### config.mk
export PLATFORM = ihp-sg13g2
export DESIGN_NAME = booth_iter_counter
export DESIGN_NICKNAME = d
export VERILOG_FILES = /design/src/rtl/booth_iter_counter.sv
export SDC_FILE = /design/constraint.sdc
export NUM_CORES = 1
export LEC_CHECK = 0
export BUFFER_PORTS_ARGS = -buffer_cell sg13g2_buf_2
export CAP_MARGIN = 20
export CORE_AREA = 18 18 81 84
export DETAILED_ROUTE_END_ITERATION = 12
export DIE_AREA = 0 0 99 102
export HOLD_SLACK_MARGIN = 0.12
export REMOVE_ABC_BUFFERS = 1
export SYNTH_ARGS = -nofsm -noshare
export SYNTH_HDL_FRONTEND = slang
export SYNTH_SLANG_ARGS = --single-unit
### constraint.sdc
create_clock -name clk -period 2.3 [get_ports clk]
set_clock_uncertainty 0.15 [all_clocks]
set_input_delay 0.345 -clock clk [delete_from_list [all_inputs] [get_ports clk]]
set_output_delay 0.345 -clock clk [all_outputs]
set_load 0.02 [all_outputs]
### src/rtl/booth_iter_counter.sv
// Iteration counter/sequencer for multi-cycle datapaths (Booth multiplier,
// shift-add divider). Loads INIT or ld_val on start, counts down on dec and
// reports busy, last, eqz and a one-cycle done through a start/done handshake.
// Optional macro BOOTH_ITER_RADIX4_EN adds a step2 input for decrement-by-2 steps.
module booth_iter_counter #(
  parameter int unsigned WIDTH = 6,
  parameter int unsigned INIT  = 32
) (
  input  logic             clk,
  input  logic             rst,
  input  logic             start,
  input  logic             ld_sel,
  input  logic [WIDTH-1:0] ld_val,
  input  logic             dec,
`ifdef BOOTH_ITER_RADIX4_EN
  input  logic             step2,
`endif
  input  logic             abort,
  output logic [WIDTH-1:0] count,
  output logic             eqz,
  output logic             last,
  output logic             busy,
  output logic             done
);

  typedef enum logic [1:0] {StIdle, StRun, StDone} state_e;

  state_e           state_q, state_d;
  logic [WIDTH-1:0] count_q, count_d;
  logic [WIDTH-1:0] load_val;
  logic [WIDTH-1:0] step_amt;
  logic             use_step2;
  logic             final_step;

`ifdef BOOTH_ITER_RADIX4_EN
  assign use_step2 = step2;
`else
  assign use_step2 = 1'b0;
`endif

  // Load value, step size and whether a dec this cycle ends the run.
  always_comb begin
    load_val   = ld_sel ? ld_val : WIDTH'(INIT);
    step_amt   = use_step2 ? WIDTH'(2) : WIDTH'(1);
    // Radix-4 steps saturate at 0, so an odd count still finishes cleanly.
    final_step = use_step2 ? (count_q <= WIDTH'(2)) : (count_q == WIDTH'(1));
  end

  // Next-state and next-count decode; abort outranks dec, start ignored in RUN.
  always_comb begin
    state_d = state_q;
    count_d = count_q;
    unique case (state_q)
      StIdle: begin
        if (start) begin
          count_d = load_val;
          state_d = (load_val != '0) ? StRun : StDone;
        end
      end
      StRun: begin
        if (abort) begin
          count_d = '0;
          state_d = StIdle;
        end else if (dec) begin
          if (final_step) begin
            count_d = '0;
            state_d = StDone;
          end else begin
            count_d = count_q - step_amt;
          end
        end
      end
      StDone: begin
        // Back-to-back start avoids an idle bubble between runs.
        if (start) begin
          count_d = load_val;
          state_d = (load_val != '0) ? StRun : StDone;
        end else begin
          count_d = '0;
          state_d = StIdle;
        end
      end
      default: begin
        count_d = '0;
        state_d = StIdle;
      end
    endcase
  end

  // State and count registers with asynchronous reset.
  always_ff @(posedge clk or posedge rst) begin
    if (rst) begin
      state_q <= StIdle;
      count_q <= '0;
    end else begin
      state_q <= state_d;
      count_q <= count_d;
    end
  end

  // Outputs decode registered state/count only (last also sees step2).
  always_comb begin
    count = count_q;
    eqz   = (count_q == '0);
    busy  = (state_q == StRun);
    done  = (state_q == StDone);
    last  = busy & final_step;
  end

endmodule

Word-level counts from Yosys, hierarchy flattened
Cells that the tools add are included.
{"block": "totals", "regBits": 8, "input_bits": 12, "out_inout_bits": 10}
{"block": "op_classes", "n_addsub": 1, "eq_ne": 6, "muxes": 14, "n_bitwise": 1, "n_reduce_logical": 5}
{"cell": "$mux 6", "count": 6}
{"cell": "$pmux 6 s3", "count": 1}
{"cell": "$mux 2", "count": 6}
{"cell": "$eq 6x1->1 const B", "count": 1}
{"cell": "$logic_not 6->1", "count": 1}
{"cell": "$pmux 2 s3", "count": 1}
{"cell": "$reduce_bool 6->1", "count": 1}
{"cell": "$sub 6x1->6 const B", "count": 1}
{"cell": "$ne 3x2->1 const B", "count": 1}
{"cell": "$ne 3x3->1 const B", "count": 1}
{"cell": "$reduce_and 3->1", "count": 1}
{"cell": "$eq 2x1->1 const B", "count": 1}
{"cell": "$eq 2x2->1 const B", "count": 1}
{"cell": "$logic_not 2->1", "count": 1}
{"cell": "$ne 2x2->1 const B", "count": 1}
{"cell": "$reduce_and 2->1", "count": 1}
{"cell": "$and 1x1->1", "count": 1}

Longest topological paths before layout
Gate-level depths: netlist (run 1).
{"block": "logic_depth", "depth_word": 5, "ltp_mapped": 6, "depth_no_buf": 5}

Worst setup path before layout (run 1)
OpenSTA, ideal clock, no wires.
{"block": "synth_timing", "path_kind": "register to output", "startpoint": "reg count_q[1] (netlist: count[1])", "endpoint": "out last", "t_arrival_ps": 683, "required_ps": 1805, "slack_ps": 1122, "stages_incl_launch_ff": 3, "path_buffers": 0, "cell_sequence": "dfrbpq_1 nor4_1 and4_1"}
{"block": "synth_between", "elab_chain_cells": 2}
{"element": "from (decl)", "line": "29", "source": "logic [WIDTH-1:0] count_q, count_d;"}
{"element": "from (signal assigned)", "line": "97", "source": "count_q <= count_d;"}
{"element": "$eq 6x1->1", "line": "46", "source": "final_step = use_step2 ? (count_q <= WIDTH'(2)) : (count_q == WIDTH'(1));"}
{"element": "$and 1x1->1", "line": "107", "source": "last = busy & final_step;"}
{"element": "to (decl)", "line": "21", "source": "output logic last,"}
No other way between the ends.

Worst setup path after layout (run 1)
Ends and elaborated chain as after synthesis.

==> flow_summary.yaml, run 1 <==
drt:
  via_per_inst: 6.43
  drtIter0Drc: 134
  drt-pass1-iter-count: 4
  ant_nets: 0
  vias: 566
  drc: 0
  drt-total-wl_um: 2270
  routedWlPerCell_um: 25.8
floorplan:
  dieArea_um2: 10100
  io-pin-count: 22
  core_area_um2: 4010
  start_util: 0.231
  chipWidth_um: 99
  row_count: 17
  die_h_um: 102
  nWellTaps: 0
global_route:
  grt_max_degree: 9
  grt_pass1_wl_um: 3650
  first_global_vias: 562
  antenna_found_initial: 0
  gr-total-overflow: 0
  grt_use_total: 0.0343
final_layout:
  final_util: 0.285
  fill_cells: 288
  design_area_um2: 1140
  diodes: 0
  seqCellArea_um2: 392
  drive_gt1_frac: 0.352
  layout_common_cells: "buf_2 (24), o21ai_1 (12), dfrbpq_1 (8)"
  final_common_cell: "buf_2"
  area_delta_synth_final_pct: 23.3
  final_cells: 88
  final_nets: 102
  multiInputGateArea_um2: 494
pwr:
  power_density_nw_per_um2: 456
  p_leak_nw: 182
  ir_drop_mv: 0.973
flow_run:
  cap_viol_max_count: 0
clock_network:
  clock-root-buffer: "buf_2"
  cts.clk_slew.worst_paths_ns: 0.05
  cts_tree: "built"
  cts.sinks: 8
  clk_path_buf_depth: 2
  numCtsBuffers: 3
  cts_setup_buffers: 0
  cts_resized: 0
  clk_latency_ns: 0.15
  htreeDepth: 1
  holdBufCountCts: 0
synthesis:
  synth_cell_types: 22
  synth_xor_area_frac: 0
  syn_area_um2: 927
  synth_comb_area_leader: "simple AND/OR/NAND/NOR gates"
  synthMuxAreaShare: 0
  yosysTopAreaCellShare: 0.423
  synth.ff_latch_count: 8
  ys_seq_area_frac: 0.423
  syn_avg_cell_area_um2: 14.5
  yosysTopAreaCell: "dfrbpq_1"
  synth_compound_area_frac: 0.237
  synth-simple-area-share: 0.296
  synth_cells: 64
  yosys_warnings: 1
  netlist_top_cells_area: "dfrbpq_1 (42%), o21ai_1 (12%), a21oi_1 (5.9%)"
sta:
  fin_ws_ns: 0.894
  rsz0062_at_grt: "no"
  final_hold_viol_count: 0
  tightest_slew_ns: 0.273
  setup_tns_ns: 0
  fin_crit_ns: 1.41
  drv_fanout: 0
  slew_headroom: 0.891
  fmax_mhz: 711
  finalMaxSlewViolations: 0
  setup_violations: 0
  period_share: 0.611
critical_path:
  worstRegToRegCells: 6
  critPathMaxFanout: 5
  crit_arrival_ns: 0.91
  cp.required_ns: 1.80
  critPathCaptureType: "primary output"
  critPathLaunchType: "flop"
  path_class: "reg2out"
place:
  finalWeightedCongestion: 0.516
  post_dp_cell_area_um2: 1120
  io_buffers: 21
  placed_cells: 85
  pre_cts_slack_ns: 0.917
status:
  status: "finished clean"
min_path:
  hold_path_depth: 2
  hold_path_class: "reg2reg"
==> cell usage after synthesis, drive strengths merged <==
cell,instances
a21o,1
a21oi,6
a22oi,4
and2,1
and4,1
buf,1
dfrbpq,8
inv,6
nand2,1
nand2b,3
nand3b,1
nand4,1
nor2,8
nor2b,4
nor3,4
nor4,1
o21ai,12
or4,1
==> per-layer routing <==
layer	global-route usage	wire, um	vias up
Metal1	-	-	283
Metal2	0.0851	1120	261
Metal3	0.0550	1060	22
Metal4	0	95	0
Metal5	0	0	-
==> worst max-delay path, cell delays in order, from the launching register on <==
cell and delay (ns):
dfrbpq_1 0.22, nor4_1 0.23, and4_1 0.21, buf_2 0.10
==> cells by family after synthesis <==
logic type / count (synthesis)
buffers and inverters: 7
AO/OA/AOI/OAI: 23
flip-flops: 8
AND/OR/NAND/NOR: 26
==> area by class of cell <==
type                            instances  area share
Timing Repair Buffer                   22       0.173
Inverter                                6      0.0286
Sequential cell                         8       0.343
Clock buffer                            3      0.0238
Multi-Input combinational cell         49       0.432
==> worst paths after layout <==
path	from	slack, ns	endpoint
setup / recovery	count[1]	0.89	last
hold / removal	count[2]	0.21	count[2]
setup reg to reg	state_q[0]	1.08	count[2]
hold reg to reg	count[2]	0.21	count[2]
max in group asynchronous	rst	1.54	state_q[0]
min in group asynchronous	rst	0.43	count[1]
==> stage by stage <==
stage | hold slack (ns) | power, mW
final | 0.207 | 0.522
after global routing | 0.227 | 0.557
after CTS | 0.212 | 0.525
after detailed placement | 0.197 | 0.469
after global placement | 0.187 | 0.464
after floorplan | 0.207 | 0.393
==> state kept, by name, indices dropped and copies added (netlist names) <==
register	cells
count	6
state_q	2
==> power breakdown <==
part | total, mW | internal, mW | switching (mW)
registers | 0.279 | 0.242 | 0.0365
clock network | 0.0555 | 0.0258 | 0.0296
logic | 0.187 | 0.0761 | 0.111
total | 0.522 | 0.344 | 0.177
Note: power is estimated with default switching activity, not from simulation.
==> run 2, diff against run 1 <==
- ABC_AREA: default -> 1
- clock period: 2.3 -> 1.16 ns (I/O delays scaled with it)
==> run 2 against run 1 <==
Net effect: clock power is 110% higher; die area stayed put; cell count is 41% higher; sequential power is 130% higher; combinational power grew to 3.9 times the previous value; sequential share of layout area is 4.5 points lower; routed wire length is 4.3% higher; non-clock buffer count is 8 higher.
==> flow_summary.yaml, run 2 <==
synthesis:
  syn_avg_cell_area_um2: 11.5
  netlist_top_cells_area: "dfrbpq_1 (37%), nand2_1 (14%), nor2_1 (11%)"
  yosysTopAreaCellShare: 0.370
  yosysMostFrequentCell: "nand2_1"
  dominantRegCellSynth: "dfrbpq_1"
  synthTopCellsByCount: "nand2_1 (21), inv_1 (17), nor2_1 (16)"
  yosys_warnings: 1
  ys_seq_area_frac: 0.370
  synth.ff_latch_count: 8
  yosysTopAreaCell: "dfrbpq_1"
  synth_cell_types: 18
  synth_cells: 92
  syn_area_um2: 1060
pwr:
  pwr-share-seq: 0.434
  ir_drop_mv: 6.28
  p_sw_mw: 0.587
  switching_share: 0.394
  p_leak_nw: 171
  p_int_mw: 0.902
  power_density_nw_per_um2: 1110
  p_total_mw: 1.49
  clkPwrFrac: 0.077
  p_comb_frac: 0.489
sta:
  setup_violations: 0
  finalMaxSlewViolations: 0
  timing.hold.ws_ns: 0.107
  setup_tns_ns: 0
  period_share: 0.959
  drv_fanout: 0
  final_hold_viol_count: 0
  rsz0062_at_grt: "yes"
  tightest_slew_ns: 0.244
  fin_crit_ns: 1.11
  slew_headroom: 0.903
  fmax_mhz: 899
drt:
  drt-pass1-iter-count: 4
  ant_nets: 0
  wl_metal2_um: 1290
  via_per_inst: 5.16
  vias: 640
  drt-total-wl_um: 2370
  drtIter0Drc: 46
  routedWlPerCell_um: 19.1
  drc: 0
  wl_metal3_um: 1010
  wl_metal4_um: 75
place:
  io_buffers: 21
  placed_cells: 114
  finalWeightedCongestion: 0.504
min_path:
  hold_path_class: "in2reg"
final_layout:
  final_common_cell: "buf_2"
  diodes: 0
  final_cells: 124
  layout_common_cells: "buf_2 (24), nand2_1 (20), inv_1 (17)"
  area_delta_synth_final_pct: 26.8
  fill_cells: 278
  drive_gt1_frac: 0.298
  largest_register_ffs: 6
  final_util: 0.334
  final_nets: 138
floorplan:
  io-pin-count: 22
  die_h_um: 102
  core_area_um2: 4010
  nWellTaps: 0
  chipWidth_um: 99
  dieArea_um2: 10100
  row_count: 17
  start_util: 0.264
status:
  status: "finished clean"
clock_network:
  clk_path_buf_depth: 2
  cts.sinks: 8
  cts.clk_slew.worst_paths_ns: 0.05
  clk_latency_ns: 0.15
  numCtsBuffers: 3
  cts_tree: "built"
  clock-root-buffer: "buf_2"
  htreeDepth: 1
global_route:
  gr-total-overflow: 0
  antenna_found_initial: 0
  first_global_vias: 623
  grt_max_degree: 9
  grt_pass1_wl_um: 3640
  grt_use_total: 0.0329
critical_path:
  crit_arrival_ns: 0.79
  cp.required_ns: 0.84
  critPathLaunchType: "flop"
  critPathCaptureType: "primary output"
  path_class: "reg2out"
  critPathMaxFanout: 4
flow_run:
  cap_viol_max_count: 0
## run 2: changes by cell type after synthesis, moves of 3 or more
cell,before,now
nand2_1,1,21
inv_1,6,17
a22oi_1,4,0
o21ai_1,12,7
nor2_1,6,16
nand3_1,0,3
## run 2: worst max-delay path, cell delays in order, from the launching register on
cell      delay (ns)
dfrbpq_2        0.21
nor2_2          0.10
nand2_2         0.07
inv_1           0.05
nand2_1         0.07
inv_1           0.04
buf_2           0.09
## run 2: layer usage
metal	part of all wire	vias up	global-route usage
Metal1	-	354	-
Metal2	0.54	268	0.0837
Metal3	0.43	18	0.0509
Metal4	0.032	0	0
Metal5	0	-	0
## run 2: path summary, 6_finish.rpt
path,startpoint,end,slack (ns),cells after the start
min,abort,count[5],0.11,4
min reg2reg,count[3],count[3],0.17,2
max in group asynchronous,rst,count[4],0.56,2
max,count[1],eqz,0.05,6
max reg2reg,state_q[0],count[2],0.05,7
min in group asynchronous,rst,count[1],0.27,2
## run 2: logic make-up (layout without fill, tap and decap cells)
family / after synthesis / after routing / synth area share
buffers and inverters: 19 / 51 / 0.111
DFF: 8 / 8 / 0.370
and+or+nand+nor: 52 / 52 / 0.401
AOI/OAI and AO/OA: 13 / 13 / 0.117
## run 2: stage by stage
stage               setup WS [ns]  instance area (um2)
finish                     0.0475                 1340
global route              -0.0285                 1340
CTS                        0.0153                 1280
detailed placement         0.0445                 1250
global placement           0.0490                 1250
floorplan                   0.170                 1040
## run 2: cell type report
type,instances,area [um2],share of cell area
repair buffers,30,256,0.191
flip-flops and latches,8,399,0.298
multi-input cells,65,555,0.414
inverters,18,103,0.0771
clock buffers,3,27.2,0.0203
## run 2: power groups by stage
stage          clock, mW  sequential [mW]  combinational [mW]
2_1_floorplan          0            0.682               0.396
3_3_place_gp           0            0.639               0.657
3_5_place_dp           0            0.646               0.660
4_1_cts            0.117            0.649               0.667
5_1_grt            0.129            0.658               0.817
6_report           0.115            0.645               0.728
## run 2: what timing repair did
item | 4_1_cts | 5_1_grt
pin swaps | 0 | 3
endpoints found under the hold margin | 1 | 1
endpoints found under the setup margin | 2 | 8
setup buffers | 0 | 7
gates resized for setup | 3 | 3
==> run 3, diff against run 2 <==
- clock period: 1.16 -> 1.1 ns (I/O delays scaled with it)
==> run 3 against run 2 <==
Net effect: combinational power up 18%; via count up 3.8%; register-to-register slack better by 0.02 ns; utilization up 1.8 points; worst hold slack better by 0.023 ns.
==> flow_summary.yaml, run 3 (synthesis gave the netlist of run 2 again) <==
drt:
  via_per_inst: 5.23
  drt-total-wl_um: 2410
  drt-pass1-iter-count: 4
  drtIter0Drc: 58
  vias: 664
  drc: 0
  ant_nets: 0
  routedWlPerCell_um: 19.0
critical_path:
  crit_arrival_ns: 0.77
  critPathMaxFanout: 3
  path_class: "reg2out"
  critPathCaptureType: "primary output"
  cp.required_ns: 0.78
  critPathLaunchType: "flop"
clock_network:
  clock-root-buffer: "buf_2"
  holdBufCountCts: 0
  htreeDepth: 1
  cts_tree: "built"
  clk_path_buf_depth: 2
  clk_latency_ns: 0.16
  cts.clk_slew.worst_paths_ns: 0.06
  cts.sinks: 8
  numCtsBuffers: 3
floorplan:
  dieArea_um2: 10100
  row_count: 17
  nWellTaps: 0
  start_util: 0.264
  io-pin-count: 22
  core_area_um2: 4010
  die_h_um: 102
  chipWidth_um: 99
final_layout:
  layout_common_cells: "buf_2 (23), nand2_1 (20), inv_1 (15)"
  area_delta_synth_final_pct: 33.4
  fill_cells: 272
  diodes: 0
  final_nets: 141
  design_area_um2: 1410
  largest_register_ffs: 6
  final_common_cell: "buf_2"
  drive_gt1_frac: 0.362
  final_util: 0.352
sta:
  fmax_mhz: 924
  fin_crit_ns: 1.08
  period_share: 0.984
  finalMaxSlewViolations: 0
  tightest_slew_ns: 0.236
  slew_headroom: 0.906
  setup_violations: 0
  rsz0062_at_grt: "yes"
  timing.hold.ws_ns: 0.130
  drv_fanout: 0
  final_hold_viol_count: 0
flow_run:
  cap_viol_max_count: 0
global_route:
  grt_pass1_wl_um: 3790
  grt_max_degree: 9
  gr-total-overflow: 0
  first_global_vias: 664
  antenna_found_initial: 0
  grt_use_total: 0.0345
pwr:
  p_leak_nw: 167
  ir_drop_mv: 6.07
  power_density_nw_per_um2: 1180
status:
  status: "finished clean"
min_path:
  hold_path_class: "in2reg"
place:
  post_dp_cell_area_um2: 1260
  io_buffers: 21
  finalWeightedCongestion: 0.490
  dp_hpwl_um: 1810
[run 3: cell count changes in the layout (fill, tap and decap cells not counted), sizes merged]
cell / change
buf: +3
[run 3: path summary, 6_finish.rpt]
| kind | start | endpoint | slack [ns] | cells past startpoint |
|---|---|---|---|---|
| max reg2reg | state_q[1] | count[5] | 0.07 | 6 |
| max | count[2] | eqz | 0.02 | 6 |
| min reg2reg | count[3] | count[3] | 0.16 | 2 |
| max in group asynchronous | rst | count[4] | 0.52 | 2 |
| min in group asynchronous | rst | state_q[0] | 0.25 | 2 |
| min | ld_sel | state_q[1] | 0.13 | 5 |
[run 3: through the flow]
step           setup slack, ns  total power [mW]  TNS [ns]  std cells
3_5_place_dp            0.0538              1.38         0        114
6_report                0.0173              1.67         0        127
4_1_cts                0.00175              1.59         0        122
3_3_place_gp            0.0302              1.38         0        114
2_1_floorplan            0.110              1.14         0         91
5_1_grt                -0.0776              1.81    -0.140        127
[run 3: where the power goes]
group | switching, mW | internal (mW)
logic | 0.494 | 0.364
registers | 0.0887 | 0.600
clock network | 0.0686 | 0.0541
[run 3: final cells by class]
cell class | instances | area (um2) | area share
Clock buffer | 3 | 27.2 | 0.0193
Inverter | 18 | 107 | 0.0758
Multi-Input combinational cell | 65 | 568 | 0.402
Sequential cell | 8 | 403 | 0.285
Timing Repair Buffer | 33 | 307 | 0.217
[run 3: critical path, cell delays in order (launching register included)]
cell and delay, ns:
dfrbpq_2 0.19, nor2_2 0.09, nand2_2 0.08, inv_2 0.04, nand2_1 0.06, inv_1 0.06, buf_8 0.08
[run 3: what timing repair did]
action | CTS | global route
endpoints found under the setup margin | 2 | 9
pin swaps | 2 | 6
resized for setup | 6 | 8
hold endpoints to repair | 0 | 0
setup buffers | 5 | 6
[run 3: metal layers]
layer   track usage  vias up  routed length, um
Metal5            0        -                  0
Metal3       0.0557        6               1040
Metal4            0        0                 22
Metal1            -      357                  -
Metal2       0.0851      301               1350
